$ cat src/rtl/issue_dispatch_queue_pkg.sv
// Shared types for the issue/dispatch queue: operation codes, decode record,
// optype classification and the RV32I decoder used on the queue head.
package issue_dispatch_queue_pkg;

    localparam int unsigned RegW    = 5;
    localparam logic [RegW-1:0] RegZero = '0;

    // Loads and stores are contiguous so that is_ls is a simple range test.
    typedef enum logic [5:0] {
        OpNop, OpLui, OpAuipc, OpJal, OpJalr,
        OpBeq, OpBne, OpBlt, OpBge, OpBltu, OpBgeu,
        OpLb, OpLh, OpLw, OpLbu, OpLhu, OpSb, OpSh, OpSw,
        OpAddi, OpSlti, OpSltiu, OpXori, OpOri, OpAndi, OpSlli, OpSrli, OpSrai,
        OpAdd, OpSub, OpSll, OpSlt, OpSltu, OpXor, OpSrl, OpSra, OpOr, OpAnd
    } optype_e;

    typedef struct packed {
        optype_e         optype;
        logic [RegW-1:0] rd;
        logic [RegW-1:0] rs1;
        logic [RegW-1:0] rs2;
        logic [31:0]     imm;
    } decode_t;

    function automatic logic is_ls(input optype_e op);
        return (op >= OpLb) && (op <= OpSw);
    endfunction

    function automatic logic is_branch(input optype_e op);
        return (op >= OpBeq) && (op <= OpBgeu);
    endfunction

    function automatic logic is_store(input optype_e op);
        return (op >= OpSb) && (op <= OpSw);
    endfunction

    function automatic logic has_rd(input optype_e op);
        return (op != OpNop) && !is_branch(op) && !is_store(op);
    endfunction

    function automatic logic uses_rs1(input optype_e op);
        return (op != OpNop) && (op != OpLui) && (op != OpAuipc) && (op != OpJal);
    endfunction

    function automatic logic uses_rs2(input optype_e op);
        return is_branch(op) || is_store(op) || (op >= OpAdd);
    endfunction

    // Unrecognised encodings decode to OpNop with a zero immediate.
    function automatic decode_t decode_instr(input logic [31:0] ins);
        decode_t     d;
        logic [2:0]  f3;
        logic        alt;
        logic [31:0] imm_i, imm_s, imm_b, imm_u, imm_j, shamt;
        f3    = ins[14:12];
        alt   = ins[30];
        imm_i = {{20{ins[31]}}, ins[31:20]};
        imm_s = {{20{ins[31]}}, ins[31:25], ins[11:7]};
        imm_b = {{20{ins[31]}}, ins[7], ins[30:25], ins[11:8], 1'b0};
        imm_u = {ins[31:12], 12'b0};
        imm_j = {{12{ins[31]}}, ins[19:12], ins[20], ins[30:21], 1'b0};
        shamt = {27'b0, ins[24:20]};
        d.optype = OpNop;
        d.rd     = ins[11:7];
        d.rs1    = ins[19:15];
        d.rs2    = ins[24:20];
        d.imm    = '0;
        case (ins[6:0])
            7'b0110111: begin d.optype = OpLui;   d.imm = imm_u; end
            7'b0010111: begin d.optype = OpAuipc; d.imm = imm_u; end
            7'b1101111: begin d.optype = OpJal;   d.imm = imm_j; end
            7'b1100111: begin d.optype = OpJalr;  d.imm = imm_i; end
            7'b1100011: begin
                d.imm = imm_b;
                case (f3)
                    3'b000:  d.optype = OpBeq;
                    3'b001:  d.optype = OpBne;
                    3'b100:  d.optype = OpBlt;
                    3'b101:  d.optype = OpBge;
                    3'b110:  d.optype = OpBltu;
                    3'b111:  d.optype = OpBgeu;
                    default: d.imm = '0;
                endcase
            end
            7'b0000011: begin
                d.imm = imm_i;
                case (f3)
                    3'b000:  d.optype = OpLb;
                    3'b001:  d.optype = OpLh;
                    3'b010:  d.optype = OpLw;
                    3'b100:  d.optype = OpLbu;
                    3'b101:  d.optype = OpLhu;
                    default: d.imm = '0;
                endcase
            end
            7'b0100011: begin
                d.imm = imm_s;
                case (f3)
                    3'b000:  d.optype = OpSb;
                    3'b001:  d.optype = OpSh;
                    3'b010:  d.optype = OpSw;
                    default: d.imm = '0;
                endcase
            end
            7'b0010011: begin
                d.imm = imm_i;
                case (f3)
                    3'b000: d.optype = OpAddi;
                    3'b010: d.optype = OpSlti;
                    3'b011: d.optype = OpSltiu;
                    3'b100: d.optype = OpXori;
                    3'b110: d.optype = OpOri;
                    3'b111: d.optype = OpAndi;
                    3'b001: begin d.optype = OpSlli; d.imm = shamt; end
                    default: begin
                        if (alt) d.optype = OpSrai;
                        else     d.optype = OpSrli;
                        d.imm = shamt;
                    end
                endcase
            end
            7'b0110011: begin
                case (f3)
                    3'b000: begin
                        if (alt) d.optype = OpSub;
                        else     d.optype = OpAdd;
                    end
                    3'b001: d.optype = OpSll;
                    3'b010: d.optype = OpSlt;
                    3'b011: d.optype = OpSltu;
                    3'b100: d.optype = OpXor;
                    3'b110: d.optype = OpOr;
                    3'b111: d.optype = OpAnd;
                    default: begin
                        if (alt) d.optype = OpSra;
                        else     d.optype = OpSrl;
                    end
                endcase
            end
            default: d.optype = OpNop;
        endcase
        return d;
    endfunction

endpackage

$ cat src/rtl/issue_dispatch_queue_iq_fifo.sv
// Instruction FIFO for the dispatch queue: Depth entries, synchronous reset and flush,
// head visible combinationally.
module issue_dispatch_queue_iq_fifo #(
    parameter int unsigned Depth = 4,
    parameter int unsigned Width = 64
) (
    input  logic                     clk_i,
    input  logic                     rst_i,
    input  logic                     flush_i,
    input  logic                     push_i,
    input  logic                     pop_i,
    input  logic [Width-1:0]         wdata_i,
    output logic [Width-1:0]         rdata_o,
    output logic [$clog2(Depth):0]   count_o
);
    localparam int unsigned PtrW = $clog2(Depth);
    localparam int unsigned CntW = PtrW + 1;
    localparam logic [CntW-1:0] DepthCnt = CntW'(Depth);

    logic [Width-1:0] mem_q [Depth];
    logic [PtrW-1:0]  wptr_q, rptr_q;
    logic [CntW-1:0]  count_q;
    logic             do_push, do_pop;

    assign do_push = push_i & ~flush_i & (count_q != DepthCnt);
    assign do_pop  = pop_i & ~flush_i & (count_q != '0);

    always_ff @(posedge clk_i) begin
        if (rst_i || flush_i) begin
            wptr_q  <= '0;
            rptr_q  <= '0;
            count_q <= '0;
        end else begin
            if (do_push) wptr_q <= wptr_q + PtrW'(1);
            if (do_pop)  rptr_q <= rptr_q + PtrW'(1);
            case ({do_push, do_pop})
                2'b10:   count_q <= count_q + CntW'(1);
                2'b01:   count_q <= count_q - CntW'(1);
                default: count_q <= count_q;
            endcase
        end
    end

    // Storage needs no reset: count gates every read of a stale entry.
    always_ff @(posedge clk_i) begin
        if (do_push) mem_q[wptr_q] <= wdata_i;
    end

    assign rdata_o = mem_q[rptr_q];
    assign count_o = count_q;

endmodule

$ cat src/rtl/issue_dispatch_queue.sv
// Issue/dispatch queue: buffers fetched instructions, decodes the head, resolves operands
// from regfile/ROB/CDB, renames rd and dispatches one instruction per cycle to RS or LSB.
module issue_dispatch_queue
    import issue_dispatch_queue_pkg::*;
#(
    parameter int unsigned Depth  = 4,
    parameter int unsigned TagW   = 5,
    parameter int unsigned NumCdb = 2
) (
    input  logic                   clk_i,
    input  logic                   rst_i,
    input  logic                   rdy_i,
    input  logic                   flush_i,
    input  logic                   fet_valid_i,
    input  logic [31:0]            fet_instr_i,
    input  logic [31:0]            fet_pc_i,
    output logic                   iq_full_o,
    input  logic                   rob_full_i,
    input  logic [TagW-1:0]        rob_new_tag_i,
    output logic                   rob_alloc_o,
    output logic [4:0]             rs1_2reg_o,
    output logic [4:0]             rs2_2reg_o,
    input  logic [TagW-1:0]        reg_q1_i,
    input  logic [TagW-1:0]        reg_q2_i,
    input  logic [31:0]            reg_v1_i,
    input  logic [31:0]            reg_v2_i,
    input  logic                   rob_q1_rdy_i,
    input  logic                   rob_q2_rdy_i,
    input  logic [31:0]            rob_v1_i,
    input  logic [31:0]            rob_v2_i,
    input  logic [NumCdb-1:0]      cdb_valid_i,
    input  logic [NumCdb*TagW-1:0] cdb_tag_i,
    input  logic [NumCdb*32-1:0]   cdb_val_i,
    output logic                   rename_en_o,
    output logic [4:0]             rename_rd_o,
    output logic [TagW-1:0]        rename_tag_o,
    input  logic                   rs_full_i,
    input  logic                   lsb_full_i,
    output logic                   ena_rs_o,
    output logic                   ena_lsb_o,
    output optype_e                dis_optype_o,
    output logic [TagW-1:0]        dis_qi_o,
    output logic [TagW-1:0]        dis_qj_o,
    output logic [31:0]            dis_vi_o,
    output logic [31:0]            dis_vj_o,
    output logic [31:0]            dis_imm_o,
    output logic [31:0]            dis_pc_o,
    output logic [4:0]             dis_rd_o,
    output logic [TagW-1:0]        dis_tag_o
);
    localparam int unsigned CntW = $clog2(Depth) + 1;
    localparam logic [CntW-1:0] DepthCnt = CntW'(Depth);

    logic [CntW-1:0] count;
    logic [63:0]     head;
    decode_t         dec;
    logic            head_ls, target_full, push, fire;

    issue_dispatch_queue_iq_fifo #(
        .Depth (Depth),
        .Width (64)
    ) u_iq_fifo (
        .clk_i   (clk_i),
        .rst_i   (rst_i),
        .flush_i (flush_i),
        .push_i  (push),
        .pop_i   (fire),
        .wdata_i ({fet_pc_i, fet_instr_i}),
        .rdata_o (head),
        .count_o (count)
    );

    assign dec         = decode_instr(head[31:0]);
    assign head_ls     = is_ls(dec.optype);
    assign target_full = head_ls ? lsb_full_i : rs_full_i;

    assign iq_full_o = (count == DepthCnt);
    assign push      = rdy_i & fet_valid_i & ~iq_full_o & ~flush_i;
    assign fire      = rdy_i & ~flush_i & (count != '0) & ~rob_full_i & ~target_full;

    assign rob_alloc_o  = fire;
    assign rename_en_o  = fire & has_rd(dec.optype) & (dec.rd != RegZero);
    assign rename_rd_o  = dec.rd;
    assign rename_tag_o = rob_new_tag_i;
    assign rs1_2reg_o   = dec.rs1;
    assign rs2_2reg_o   = dec.rs2;

    logic [NumCdb-1:0] hit1, hit2;

    for (genvar k = 0; k < NumCdb; k++) begin : g_cdb1
        assign hit1[k] = cdb_valid_i[k] & (cdb_tag_i[k*TagW +: TagW] == reg_q1_i);
    end

    for (genvar k = 0; k < NumCdb; k++) begin : g_cdb2
        assign hit2[k] = cdb_valid_i[k] & (cdb_tag_i[k*TagW +: TagW] == reg_q2_i);
    end

    logic [31:0]     cdb_v1, cdb_v2, v1, v2;
    logic [TagW-1:0] q1, q2;

    // Scanning from the top down leaves the lowest matching channel in place.
    always_comb begin
        cdb_v1 = '0;
        cdb_v2 = '0;
        for (int k = int'(NumCdb) - 1; k >= 0; k--) begin
            if (hit1[k]) cdb_v1 = cdb_val_i[k*32 +: 32];
            if (hit2[k]) cdb_v2 = cdb_val_i[k*32 +: 32];
        end
    end

    always_comb begin
        q1 = '0;
        v1 = '0;
        if (!uses_rs1(dec.optype)) begin
            q1 = '0;
        end else if (reg_q1_i == '0) begin
            v1 = reg_v1_i;
        end else if (rob_q1_rdy_i) begin
            v1 = rob_v1_i;
        end else if (|hit1) begin
            v1 = cdb_v1;
        end else begin
            q1 = reg_q1_i;
        end
    end

    always_comb begin
        q2 = '0;
        v2 = '0;
        if (!uses_rs2(dec.optype)) begin
            q2 = '0;
        end else if (reg_q2_i == '0) begin
            v2 = reg_v2_i;
        end else if (rob_q2_rdy_i) begin
            v2 = rob_v2_i;
        end else if (|hit2) begin
            v2 = cdb_v2;
        end else begin
            q2 = reg_q2_i;
        end
    end

    logic            ena_rs_q, ena_lsb_q;
    optype_e         dis_optype_q;
    logic [TagW-1:0] dis_qi_q, dis_qj_q, dis_tag_q;
    logic [31:0]     dis_vi_q, dis_vj_q, dis_imm_q, dis_pc_q;
    logic [4:0]      dis_rd_q;

    // Strobes drop every cycle without a fire, so a paused pipe never repeats one.
    always_ff @(posedge clk_i) begin
        if (rst_i) begin
            ena_rs_q     <= 1'b0;
            ena_lsb_q    <= 1'b0;
            dis_optype_q <= OpNop;
            dis_qi_q     <= '0;
            dis_qj_q     <= '0;
            dis_vi_q     <= '0;
            dis_vj_q     <= '0;
            dis_imm_q    <= '0;
            dis_pc_q     <= '0;
            dis_rd_q     <= '0;
            dis_tag_q    <= '0;
        end else begin
            ena_rs_q  <= fire & ~head_ls;
            ena_lsb_q <= fire & head_ls;
            if (fire) begin
                dis_optype_q <= dec.optype;
                dis_qi_q     <= q1;
                dis_qj_q     <= q2;
                dis_vi_q     <= v1;
                dis_vj_q     <= v2;
                dis_imm_q    <= dec.imm;
                dis_pc_q     <= head[63:32];
                dis_rd_q     <= has_rd(dec.optype) ? dec.rd : RegZero;
                dis_tag_q    <= rob_new_tag_i;
            end
        end
    end

    assign ena_rs_o     = ena_rs_q;
    assign ena_lsb_o    = ena_lsb_q;
    assign dis_optype_o = dis_optype_q;
    assign dis_qi_o     = dis_qi_q;
    assign dis_qj_o     = dis_qj_q;
    assign dis_vi_o     = dis_vi_q;
    assign dis_vj_o     = dis_vj_q;
    assign dis_imm_o    = dis_imm_q;
    assign dis_pc_o     = dis_pc_q;
    assign dis_rd_o     = dis_rd_q;
    assign dis_tag_o    = dis_tag_q;

endmodule

$ cat config.mk
export PLATFORM = asap7
export DESIGN_NAME = issue_dispatch_queue
export DESIGN_NICKNAME = d
export VERILOG_FILES = /design/src/rtl/issue_dispatch_queue_pkg.sv /design/src/rtl/issue_dispatch_queue_iq_fifo.sv /design/src/rtl/issue_dispatch_queue.sv
export SDC_FILE = /design/constraint.sdc
export NUM_CORES = 1
export LEC_CHECK = 0
export ABC_CLOCK_PERIOD_IN_PS = 615
export BUFFER_PORTS_ARGS = -buffer_cell BUFx2_ASAP7_75t_R
export CAP_MARGIN = 10
export CORE_MARGIN = 2
export CORE_UTILIZATION = 35
export CORNER = BC
export DETAILED_ROUTE_END_ITERATION = 12
export PLACE_DENSITY = 0.53
export SLEW_MARGIN = 0
export SYNTH_ARGS = -nofsm -noshare
export SYNTH_HDL_FRONTEND = slang
export SYNTH_HIERARCHICAL = 1
export SYNTH_MINIMUM_KEEP_SIZE = 0
export SYNTH_SLANG_ARGS = --single-unit
$ cat constraint.sdc
# times in ps, capacitances in fF
create_clock -name clk_i -period 615 [get_ports clk_i]
set_input_delay 30.75 -clock clk_i [delete_from_list [all_inputs] [get_ports clk_i]]
set_output_delay 30.75 -clock clk_i [all_outputs]
set_load 1 [all_outputs]
* Word-level counts from Yosys, hierarchy flattened
Memories as Yosys holds them, arrays and structs flattened. A register that Yosys moved wholly into a read port is not among the register bits.
Cells that the tools add are included.
** Cells by class
- Shift-type cells :: 0
- Div/mod/pow operators :: 0
- Reductions and logical operators :: 27
- Multiply operators :: 0
- Order comparisons :: 6
- Add/sub/neg operators :: 4
- Equality and inequality tests :: 27
- Bitwise gates (word level) :: 24
- Muxes and demuxes :: 41
** Operators by type and width (number)
- 32-bit two-way mux :: 16
- 32-bit case mux with 7 select lines :: 1
- 6-bit case mux with 9 select lines :: 1
- 5-bit two-way mux :: 9
- 6-bit case mux with 7 select lines :: 1
- 4-bit case mux with 7 select lines :: 1
- 4-bit case mux with 6 select lines :: 1
- 7-bit by 6-bit equality test with 1-bit output (second input constant) :: 3
- 7-bit equality test (second input constant) :: 3
- 5-bit equality test :: 4
- 4-bit case mux with 5 select lines :: 1
- 1-bit bitwise AND :: 19
- 3-bit equality test (second input constant) :: 5
- 5-bit case mux with 3 select lines :: 1
- 7-bit by 5-bit equality test with 1-bit output (second input constant) :: 2
- 6-bit by 5-bit >= comparator with 1-bit output (second input constant) :: 2
- 6-bit by 2-bit != test with 1-bit output (second input constant) :: 2
- 6-bit OR reduction :: 2
- 5-bit zero test :: 2
- 1-bit logical AND :: 8
- 7-bit by 2-bit equality test with 1-bit output (second input constant) :: 1
- 3-bit by 2-bit equality test with 1-bit output (second input constant) :: 2
- 6-bit by 3-bit >= comparator with 1-bit output (second input constant) :: 1
- 6-bit by 4-bit >= comparator with 1-bit output (second input constant) :: 1
- 24 further kinds :: 40
** Storage, ports and cells
- Bits in read-only memories :: 0
- Bits in latches :: 0
- Memories kept :: 1
- Bits in writable memories :: 256
- Output and inout bits :: 179
- Flip-flop bits (word level) :: 163
- Word-level logic and storage cells :: 144
- Input bits :: 293
** Memory list
- u_iq_fifo.mem_q :: depth 4, width 64, rd ports 1, clocked after memory_dff 1, wr ports 1, RTL line issue_dispatch_queue_iq_fifo.sv:20 : logic [Width-1:0] mem_q [Depth];

* Logic depth before layout (Yosys ltp)
Gate-level depths: netlist of run 1.
- Word-level depth :: 12
- Depth in mapped cells :: 22

* Hierarchy
Netlist of run 1, hierarchy kept.
** Modules (own cells, without submodules)
- issue_dispatch_queue_iq_fifo :: sequential area each 77.274 um2, area an instance 178.853 um2, cells an instance 1400, times used 1
- issue_dispatch_queue :: sequential area each 45.490 um2, area an instance 139.764 um2, cells an instance 1193, times used 1

* Worst setup path after synthesis of run 1
No wires, ideal clock.
- Path kind :: reg-to-reg
- Start :: reg (tool-made name)
- End :: reg (tool-made name)
- Arrival :: 453.9 ps
- Clock period less this slack :: 469.1 ps
- Setup slack :: 145.9 ps
- Required time :: 599.7 ps
- Cell stages (with the launch flop) :: 22
- Cell sequence :: DFFHQNx1 > BUFx2 > BUFx2 > BUFx2 > NAND2x1 > OA211x2 > AO21x1 > BUFx3 > NAND2x1 > OA21x2 > OAI21x1 > AO33x2 > AOI211x1 > OA211x2 > AOI21x1 > INVx2 > BUFx3 > BUFx3 > INVx1 > OR4x1 > XOR2x2 > AND2x2

==> results.py, run 1 <==
metrics = {
    "run_status": {
        "status": "finished with violations",
        "failed_checks": "slew limit",
    },
    "sta": {
        "slew_viol_final": 10,
        "hold_violations": 0,
        "tns_ps": 0,
        "rsz0062_at_grt": "false",
        "tightestPinTransition_ps": 323.0,
        "period_share": 0.9661,
        "relSlewSlack": -0.009421,
        "fmax_mhz": 1683,
        "period_needed_ps": 594.1,
        "setup_viol": 0,
        "skew_ps": 13.28,
        "postLayoutSetupSlackWorst_ps": 20.88,
    },
    "floorplanning": {
        "core_area_um2": 901.4,
        "die_w_um": 34.17,
        "io_pins": 472,
        "die-area_um2": 1168,
        "dieHeight_um": 34.17,
        "rows": 111,
        "start_util": 0.3535,
    },
    "clocking": {
        "clk_latency_ps": 80,
        "htree_levels": 1,
        "cts_root_buffer": "BUFx8",
        "cts_tree": "done",
        "path_clk_slew_ps": 17,
        "clk_path_buf_depth": 3,
        "clock_sinks": 421,
        "cts_buffers": 25,
    },
    "routing": {
        "dr.pass1.iters": 6,
        "dr_total_vias": 27813,
        "vias_per_cell": 7.473,
        "antenna_left": 0,
        "drc": 0,
        "post_drt_wl_per_cell_um": 2.928,
        "drt_iter0_markers": 688,
        "drt-total-wl_um": 10900,
    },
    "hold_path": {
        "hold_class": "primary input to flip-flop",
        "worstHoldStart": "fet_pc_i[9]",
    },
    "yosys": {
        "synth_top_area_frac": 0.3853,
        "synthFlopType": "DFFHQNx1",
        "yosys.area.top_type": "DFFHQNx1",
        "syn_nets": 2886,
        "syn_avg_cell_area_um2": 0.1229,
        "yosysMostFrequentCell": "AO21x1",
        "synth_cells": 2593,
        "ys_types": 35,
        "async_reset_ff_frac": 0,
        "synth_commonest_cells": "AO21x1 (489), DFFHQNx1 (421), INVx1 (313)",
        "synth_area_leaders": "DFFHQNx1 (39%), AO21x1 (13%), AOI21x1 (7.2%)",
        "synth-seq-area-share": 0.3853,
        "yosys_warnings": 33,
        "netlist_area_um2": 318.6,
        "ys_ff_latch": 421,
    },
    "global_routing": {
        "track_usage": 0.1057,
        "grt_pass1_wl_um": 15400,
        "use_m2": 0.2279,
        "use_m3": 0.2180,
        "grt_max_degree": 147,
        "grt-ovfl-total": 0,
        "first_global_vias": 25062,
        "grt_busiest_layer": "M2",
        "grtUsagem4": 0.04404,
    },
    "worst_setup_path": {
        "end_kind": "output port",
        "crit_type": "flip-flop to output port",
        "crit_path_start_kind": "flip-flop",
        "required_ps": 584,
        "critical_path_arrival_ps": 563,
        "critical_path.max_fanout": 32,
    },
    "pwr": {
        "pwr_density_cell_nw_per_um2": 6228,
        "p_leak_uw": 0.2652,
        "ir_drop_mv": 3.166,
    },
    "layout": {
        "final_layout_size_suffix_gt1_frac": 0.4480,
        "nNetsFinal": 3718,
        "diodes": 0,
        "area_delta_synth_final_pct": 24.18,
    },
    "run": {
        "cap_violations": 0,
    },
    "placed_design": {
        "dp_hpwl_um": 7416,
        "gp_congestion": 0.6330,
        "port_buffers": 471,
        "dpl_worst_slack_ps": 69.75,
    },
}
## per-stage QoR
stage	area, µm²	hold WS (ps)	utilization	cells	power (µW)
after floorplan	318.6	34.33	-	2593	1440
after global placement	344.0	44.72	0.3816	3133	1537
after detailed placement	344.0	44.70	0.3816	3133	1539
after CTS	394.9	0.2693	0.4381	3717	2473
after global routing	395.7	2.519	0.4389	3722	2520
final	395.7	5.445	0.4389	3722	2464
## power breakdown
part	internal [µW]	total (µW)	switching, µW
clock network	480	897	417
registers	1110	1130	20.9
logic	231	441	210
## final timing paths
kind                                 end  slack (ps)  cells after the start
hold reg to reg   u_iq_fifo/mem_q[0][41]          45                      2
setup / recovery             rename_en_o          21                     15
setup reg to reg            dis_pc_o[27]          32                     15
hold / removal    u_iq_fifo/mem_q[2][41]           5                      5
## placed cells by master, fill, tap and decap left out, types with 2 or more instances in the layout
cell and instances:
AND2x2 84, AND2x4 3, AND3x1 97, AND4x1 79, AND5x1 3, AO21x1 489
AO221x1 71, AO32x1 3, AOI21x1 198, BUFx12 3, BUFx16f 23, BUFx2 1011
BUFx24 3, BUFx3 21, BUFx4f 3, BUFx6f 6, BUFx8 3, DFFHQNx1 419
INVx1 311, INVx2 4, INVx3 4, INVx5 3, INVx8 2, NAND2x1 84
NOR2x1 105, OA211x2 116, OA21x2 162, OA22x2 10, OAI21x1 5, OR2x2 48
OR3x1 15, OR4x1 16, OR5x1 4, XNOR2x2 16, XOR2x2 6
## per-layer routing
| metal | vias to the layer above | wire length [µm] |
|---|---|---|
| M1 | 10575 | - |
| M2 | 14893 | 3946 |
| M3 | 2031 | 5105 |
| M4 | 308 | 1406 |
| M5 | 4 | 423 |
| M6 | 2 | 1 |
| M7 | - | 16 |
## registers in the layout (all words and copies together), names as in the netlist, 3 cells and up, named ones only
register and cells:
dis_qj_o 5, dis_imm_o 32, dis_vi_o 32, dis_vj_o 32, dis_qi_o 5, dis_tag_o 5, dis_pc_o 32, dis_rd_o 5
dis_optype_o 6, u_iq_fifo/count_o 3, u_iq_fifo/mem_q 256
## cells by family after synthesis
group,after synthesis,share of synthesized area
AO/OA/AOI/OAI,1059,0.3436
XOR/XNOR,22,0.01107
buffers and inverters,550,0.1052
flip-flops,421,0.3853
AND/OR/NAND/NOR,541,0.1549
## timing repair
| action | 4_1_cts | 5_1_grt |
|---|---|---|
| setup buffers | 0 | 4 |
| hold buffers | 538 | 0 |
| resized for setup | 1 | 2 |
| setup endpoints to repair | 1 | 1 |
| hold endpoints to repair | 343 | 0 |
## final cells by class
class	instances	area (µm²)
Timing Repair Buffer	1038	76.71
Sequential cell	421	122.8
Inverter	317	14.00
Clock inverter	11	1.662
Clock buffer	35	9.973
Tap cell	278	8.106
Fill cell	4677	505.8
Multi-Input combinational cell	1622	162.4
## worst max-delay path, stage by stage, from the launching register on
cell      delay [ps]
DFFHQNx3          76
BUFx6f            31
NAND2x1           10
OA211x2           26
AO21x1            28
INVx1             19
AND4x1            53
AOI21x1           13
AND4x1            22
OR4x1             35
OA211x2           25
AOI21x1           16
INVx3             29
BUFx4f            36
AND3x1            25
BUFx2             18
No activity file was read; power rests on OpenSTA's default activity.
==> run 2, diff against run 1 <==
- SETUP_SLACK_MARGIN: not set -> 40.0
==> run 2 against run 1 <==
The run still ends with slew limit unresolved. Maximum frequency is 6.5% higher. Utilization hardly changed. Sequential share of layout area hardly changed. Combinational power hardly changed. Register-to-register slack better by 25 ps. Routed wire length is 0.33% higher. Global-route usage hardly changed. Largest cell class unchanged. Highest routed layer unchanged.
==> results.py, run 2 (synthesis gave the netlist of run 1 again) <==
metrics = {
    "run_status": {
        "status": "finished with violations",
        "failed_checks": "slew limit",
    },
    "placed_design": {
        "port_buffers": 471,
        "dp_hpwl_um": 7416,
        "gp_congestion": 0.6330,
        "place_inst": 3133,
        "dpl_worst_slack_ps": 69.75,
    },
    "layout": {
        "area_delta_synth_final_pct": 24.27,
        "nNetsFinal": 3719,
        "final_common_cell": "BUFx2",
        "largest_register_ffs": 256,
        "diodes": 0,
        "final_layout_size_suffix_gt1_frac": 0.4485,
        "regMostFlops": "u_iq_fifo/mem_q",
        "mostFrequentLayoutCells": "BUFx2 (1011), AO21x1 (489), DFFHQNx1 (419)",
        "stdcell_count": 3723,
    },
    "sta": {
        "tns_ps": 0,
        "hold_violations": 0,
        "setup_viol": 0,
        "period_needed_ps": 557.9,
        "slew_viol_final": 22,
        "whs_ps": 5.453,
        "rsz0062_at_grt": "false",
        "period_share": 0.9072,
        "tightestPinTransition_ps": 327.5,
        "fmax_mhz": 1792,
        "postLayoutSetupSlackWorst_ps": 57.09,
        "skew_ps": 12.84,
        "relSlewSlack": -0.02329,
    },
    "floorplanning": {
        "start_util": 0.3535,
        "die_w_um": 34.17,
        "die-area_um2": 1168,
        "io_pins": 472,
        "dieHeight_um": 34.17,
        "rows": 111,
        "core_area_um2": 901.4,
    },
    "hold_path": {
        "hold_depth": 5,
        "hold_class": "primary input to flip-flop",
    },
    "global_routing": {
        "grt-ovfl-total": 0,
        "track_usage": 0.1060,
        "grt_pass1_wl_um": 15440,
        "grtUsagem4": 0.04305,
        "use_m3": 0.2184,
        "grt_busiest_layer": "M2",
        "grt_max_degree": 147,
        "use_m2": 0.2298,
        "first_global_vias": 25077,
    },
    "pwr": {
        "pwr_density_cell_nw_per_um2": 6227,
        "ir_drop_mv": 3.172,
        "p_leak_uw": 0.2658,
        "power_uw": 2465,
    },
    "routing": {
        "antenna_left": 0,
        "vias_per_cell": 7.476,
        "dr_total_vias": 27834,
        "dr.pass1.iters": 5,
        "drt_iter0_markers": 632,
        "post_drt_wl_per_cell_um": 2.937,
        "drc": 0,
        "drt-total-wl_um": 10940,
    },
    "worst_setup_path": {
        "critical_path_arrival_ps": 623,
        "required_ps": 680,
        "end_kind": "flip-flop",
        "crit_type": "flip-flop to flip-flop",
        "critical_path.max_fanout": 80,
        "rr_worst_depth": 15,
        "crit_path_start_kind": "flip-flop",
    },
    "clocking": {
        "cts_root_buffer": "BUFx8",
        "cts_buffers": 25,
        "clock_sinks": 421,
        "clk_latency_ps": 80,
        "path_clk_slew_ps": 17,
        "htree_levels": 1,
        "cts_tree": "done",
        "clk_path_buf_depth": 3,
    },
    "run": {
        "cap_violations": 0,
    },
}
-- run 2: repair_timing --
action / in CTS / in global routing
resized for setup: 5 / 2
setup buffers: 3 / 2
setup endpoints to repair: 1 / 4
hold endpoints to repair: 343 / 0
gates cloned: 0 / 0
hold buffers: 538 / 0
-- run 2: cell type report --
type / count / area (µm²)
Sequential cell: 421 / 122.8
Fill cell: 4683 / 505.5
Multi-Input combinational cell: 1622 / 162.4
Tap cell: 278 / 8.106
Inverter: 317 / 14.03
Timing Repair Buffer: 1039 / 76.94
Clock buffer: 35 / 9.973
Clock inverter: 11 / 1.662
-- run 2: metrics by stage --
stage                     instance area (µm²)    util
after floorplan                         318.6       -
after global placement                  344.0  0.3816
after detailed placement                344.0  0.3816
after CTS                               395.3  0.4386
after global routing                    395.9  0.4392
final                                   395.9  0.4392
-- run 2: metal layers --
layer	wire, µm	part of all wire
M6	0	0
M3	5129	0.47
M2	3920	0.36
M5	426	0.039
M7	16	0.0015
M4	1441	0.13
-- run 2: worst paths after layout --
path              slack [ps]                   start                endpoint
hold / removal             5             fet_pc_i[9]  u_iq_fifo/mem_q[2][41]
hold reg to reg           45  u_iq_fifo/mem_q[0][41]  u_iq_fifo/mem_q[0][41]
setup reg to reg          57               flip-flop            dis_pc_o[27]
setup / recovery          57               flip-flop            dis_pc_o[27]
-- run 2: worst max-delay path, stage by stage, from the launching register on --
cell	delay, ps
DFFHQNx3	57
BUFx3	24
NAND2x1	9
OA211x2	20
AO21x1	45
INVx1	31
OR4x1	31
AND4x1	13
AO221x1	23
OR4x1	32
OA211x2	25
AOI21x1	18
BUFx6f	28
BUFx16f	35
OR2x2	32
OA211x2	20
-- run 2: power breakdown --
part / total [µW] / internal [µW] / switching, µW
Sequential: 1130 / 1110 / 21.0
Clock: 898 / 480 / 418
Combinational: 441 / 231 / 211
Total: 2470 / 1820 / 649
==> run 3, diff against run 2 <==
- ABC_AREA: not set -> 1
==> run 3 against run 2 <==
The flow now finishes without violations. Synthesized cell count increased by 13%. Sequential share of layout area fell by 2.9 points. Global-route usage down 0.60 points. Cell count is 6.7% higher. Combinational power up 40%. Non-clock buffer count fell by 64. Register-to-register slack is essentially flat. Die area is 14% higher. Critical endpoint is now dis_vi_o[25].
==> results.py, run 3 <==
metrics = {
    "hold_path": {
        "hold_class": "primary input to flip-flop",
        "hold_depth": 5,
        "worstHoldStart": "fet_instr_i[0]",
        "whs_endpoint": "u_iq_fifo/mem_q[0][0]",
    },
    "clocking": {
        "clk_path_buf_depth": 3,
        "htree_levels": 1,
        "cts_tree": "done",
        "clock_sinks": 421,
        "clk_latency_ps": 78,
        "cts_buffers": 25,
        "path_clk_slew_ps": 15,
        "cts_root_buffer": "BUFx8",
    },
    "worst_setup_path": {
        "slowest_stage": "DFFHQNx2",
        "reg2reg_to": "dis_vi_o[25]",
        "path_cells": "BUFx8, AO21x1, AO21x1, NAND2x1, NOR2x1, NAND2x2, NOR2x1, NOR2x1, NAND2x1, INVx1, NAND2x1, NAND2x1, AOI21x1, NAND2x2, NAND2x2, BUFx3, BUFx6f, NAND3x1, BUFx2, AOI21x1",
        "crit_path_frequent_cell": "NAND2x1",
        "crit_buf_inv": 5,
        "rr_worst_depth": 20,
        "critical_path_arrival_ps": 624,
        "crit_type": "flip-flop to flip-flop",
        "slowest_delay_ps": 47,
        "end_kind": "flip-flop",
        "required_ps": 681,
        "crit_path_start_kind": "flip-flop",
        "critical_path.max_fanout": 87,
        "cp_top_family": "simple AND/OR/NAND/NOR gates",
        "reg2reg_slack_ps": 56,
    },
    "run": {
        "cap_violations": 0,
    },
    "pwr": {
        "pwr_density_cell_nw_per_um2": 5894,
        "combPwrFrac": 0.239,
        "p_leak_uw": 0.2764,
        "power_frac_seq": 0.442,
        "switching_share": 0.3006,
        "switching_power_uw": 774.4,
        "ir_drop_mv": 2.548,
        "pwr-share-clk": 0.319,
        "p_int_uw": 1801,
    },
    "yosys": {
        "ys_types": 32,
        "yosys.area.top_type": "DFFHQNx1",
        "synth-seq-area-share": 0.3338,
        "synthFlopType": "DFFHQNx1",
        "syn_nets": 3214,
        "synth_commonest_cells": "AO21x1 (623), OAI21x1 (509), DFFHQNx1 (421)",
        "synth_area_leaders": "DFFHQNx1 (33%), OAI21x1 (16%), AO21x1 (15%)",
        "synth_cells": 2921,
        "syn_avg_cell_area_um2": 0.1259,
        "ys_ff_latch": 421,
        "yosys_warnings": 33,
        "async_reset_ff_frac": 0,
        "netlist_area_um2": 367.8,
        "synth_top_area_frac": 0.3338,
        "yosysMostFrequentCell": "AO21x1",
    },
    "floorplanning": {
        "start_util": 0.3539,
        "core_area_um2": 1039,
        "die_w_um": 36.41,
        "die-area_um2": 1326,
        "rows": 119,
        "io_pins": 472,
        "dieHeight_um": 36.41,
    },
    "sta": {
        "period_share": 0.9086,
        "rsz0062_at_grt": "false",
        "period_needed_ps": 558.8,
        "setup_viol": 0,
        "relSlewSlack": 0.1904,
        "hold_violations": 0,
        "fmax_mhz": 1790,
        "skew_ps": 9.536,
        "slew_viol_final": 0,
        "whs_ps": 3.648,
        "tightestPinTransition_ps": 259.1,
        "tns_ps": 0,
    },
    "global_routing": {
        "grt_max_degree": 130,
        "track_usage": 0.1000,
        "first_global_vias": 25983,
        "grt_pass1_wl_um": 16630,
        "grt-ovfl-total": 0,
    },
    "run_status": {
        "status": "finished, final reports clean",
    },
    "routing": {
        "drt_iter0_markers": 499,
        "antenna_left": 0,
        "dr_wl_m4_um": 1342,
        "m2_length_um": 4658,
        "drc": 0,
        "route.m3.wl_um": 5241,
        "drt-total-wl_um": 11620,
        "dr_total_vias": 29622,
        "dr.pass1.iters": 4,
        "post_drt_wl_per_cell_um": 2.925,
        "vias_per_cell": 7.454,
    },
    "placed_design": {
        "gp_congestion": 0.5793,
        "dp_hpwl_um": 8065,
        "port_buffers": 471,
    },
    "layout": {
        "largest_register_ffs": 256,
        "diodes": 0,
        "final_layout_size_suffix_gt1_frac": 0.3047,
        "nNetsFinal": 3951,
        "final_common_cell": "BUFx2",
        "regMostFlops": "u_iq_fifo/mem_q",
        "area_delta_synth_final_pct": 18.84,
        "mostFrequentLayoutCells": "BUFx2 (924), AO21x1 (623), OAI21x1 (509)",
    },
}
## run 3: changes by cell type after synthesis, sizes merged, moves of 38 or more
cell and delta:
AND2 -66, AND3 -60, AND4 -78, AO21 +133, AO221 -70, AOI21 +56, NAND2 +121, NAND3 +163
NOR2 -38, OA21 -139, OA211 -116, OAI21 +504, OR2 -48
## run 3: final cells by class
class / count / area, µm²
flip-flops and latches: 421 / 122.8
multi-input cells: 1948 / 209.1
inverters: 287 / 12.77
clock inverters: 8 / 1.443
clock buffers: 37 / 9.113
fillers: 5435 / 602.2
repair buffers: 975 / 73.13
well taps: 298 / 8.690
## run 3: worst max-delay path by stage
stage / to / slack, ps / depth (start not counted)
finish: dis_vi_o[25] / 56 / 20
global route: rename_en_o / 43 / 20
CTS: rename_en_o / 55 / 19
detailed placement: u_iq_fifo/count_o[1] / 34 / 24
global placement: u_iq_fifo/count_o[1] / 38 / 24
floorplan: u_iq_fifo/count_o[1] / 159 / 26
## run 3: cells by family (layout without fill, tap and decap cells)
| kind of cell | after synthesis | count (layout) | synth area share |
|---|---|---|---|
| buf+inv | 552 | 1307 | 0.09900 |
| simple gates | 510 | 510 | 0.1584 |
| flops | 421 | 421 | 0.3338 |
| xor+xnor | 22 | 22 | 0.009594 |
| compound gates | 1416 | 1416 | 0.3992 |
## run 3: repair_timing
| action | in CTS | in global routing |
|---|---|---|
| hold buffers | 449 | 0 |
| cloned | 0 | 0 |
| setup buffers | 1 | 2 |
| hold endpoints to repair | 359 | 0 |
| endpoints found under the setup margin | 5 | 2 |
| pin swaps | 1 | 2 |
| gates resized for setup | 7 | 3 |
## run 3: metal layers
metal / track usage / part of all wire / vias up
M2: 0.2391 / 0.40 / 16484
M5: 0.01854 / 0.033 / 0
M6: 0 / 0 / 0
M1: - / - / 11350
M7: 0 / 0 / -
M3: 0.1925 / 0.45 / 1533
M4: 0.03827 / 0.12 / 255
## run 3: power by group through the flow
stage	Combinational (µW)	Sequential [µW]	Clock, µW
detailed placement	553	1170	0
global route	641	1140	862
CTS	616	1140	834
finish	617	1140	821
floorplan	448	1170	0
global placement	552	1170	0
## run 3: worst min-delay path: stages
cell,delay [ps]
BUFx2,11
BUFx2,12
BUFx2,13
INVx1,16
OAI21x1,8
## run 3: per-stage QoR
step                setup slack (ps)  area (µm²)  power [µW]  std cells    util
floorplan                      159.2       367.8        1619       2921       -
global placement               38.40       392.9        1727       3476  0.3780
detailed placement             34.49       393.2        1727       3477  0.3783
CTS                            54.74       436.7        2589       3972  0.4202
global route                   42.94       437.0        2643       3974  0.4205
finish                         56.23       437.0        2576       3974  0.4205
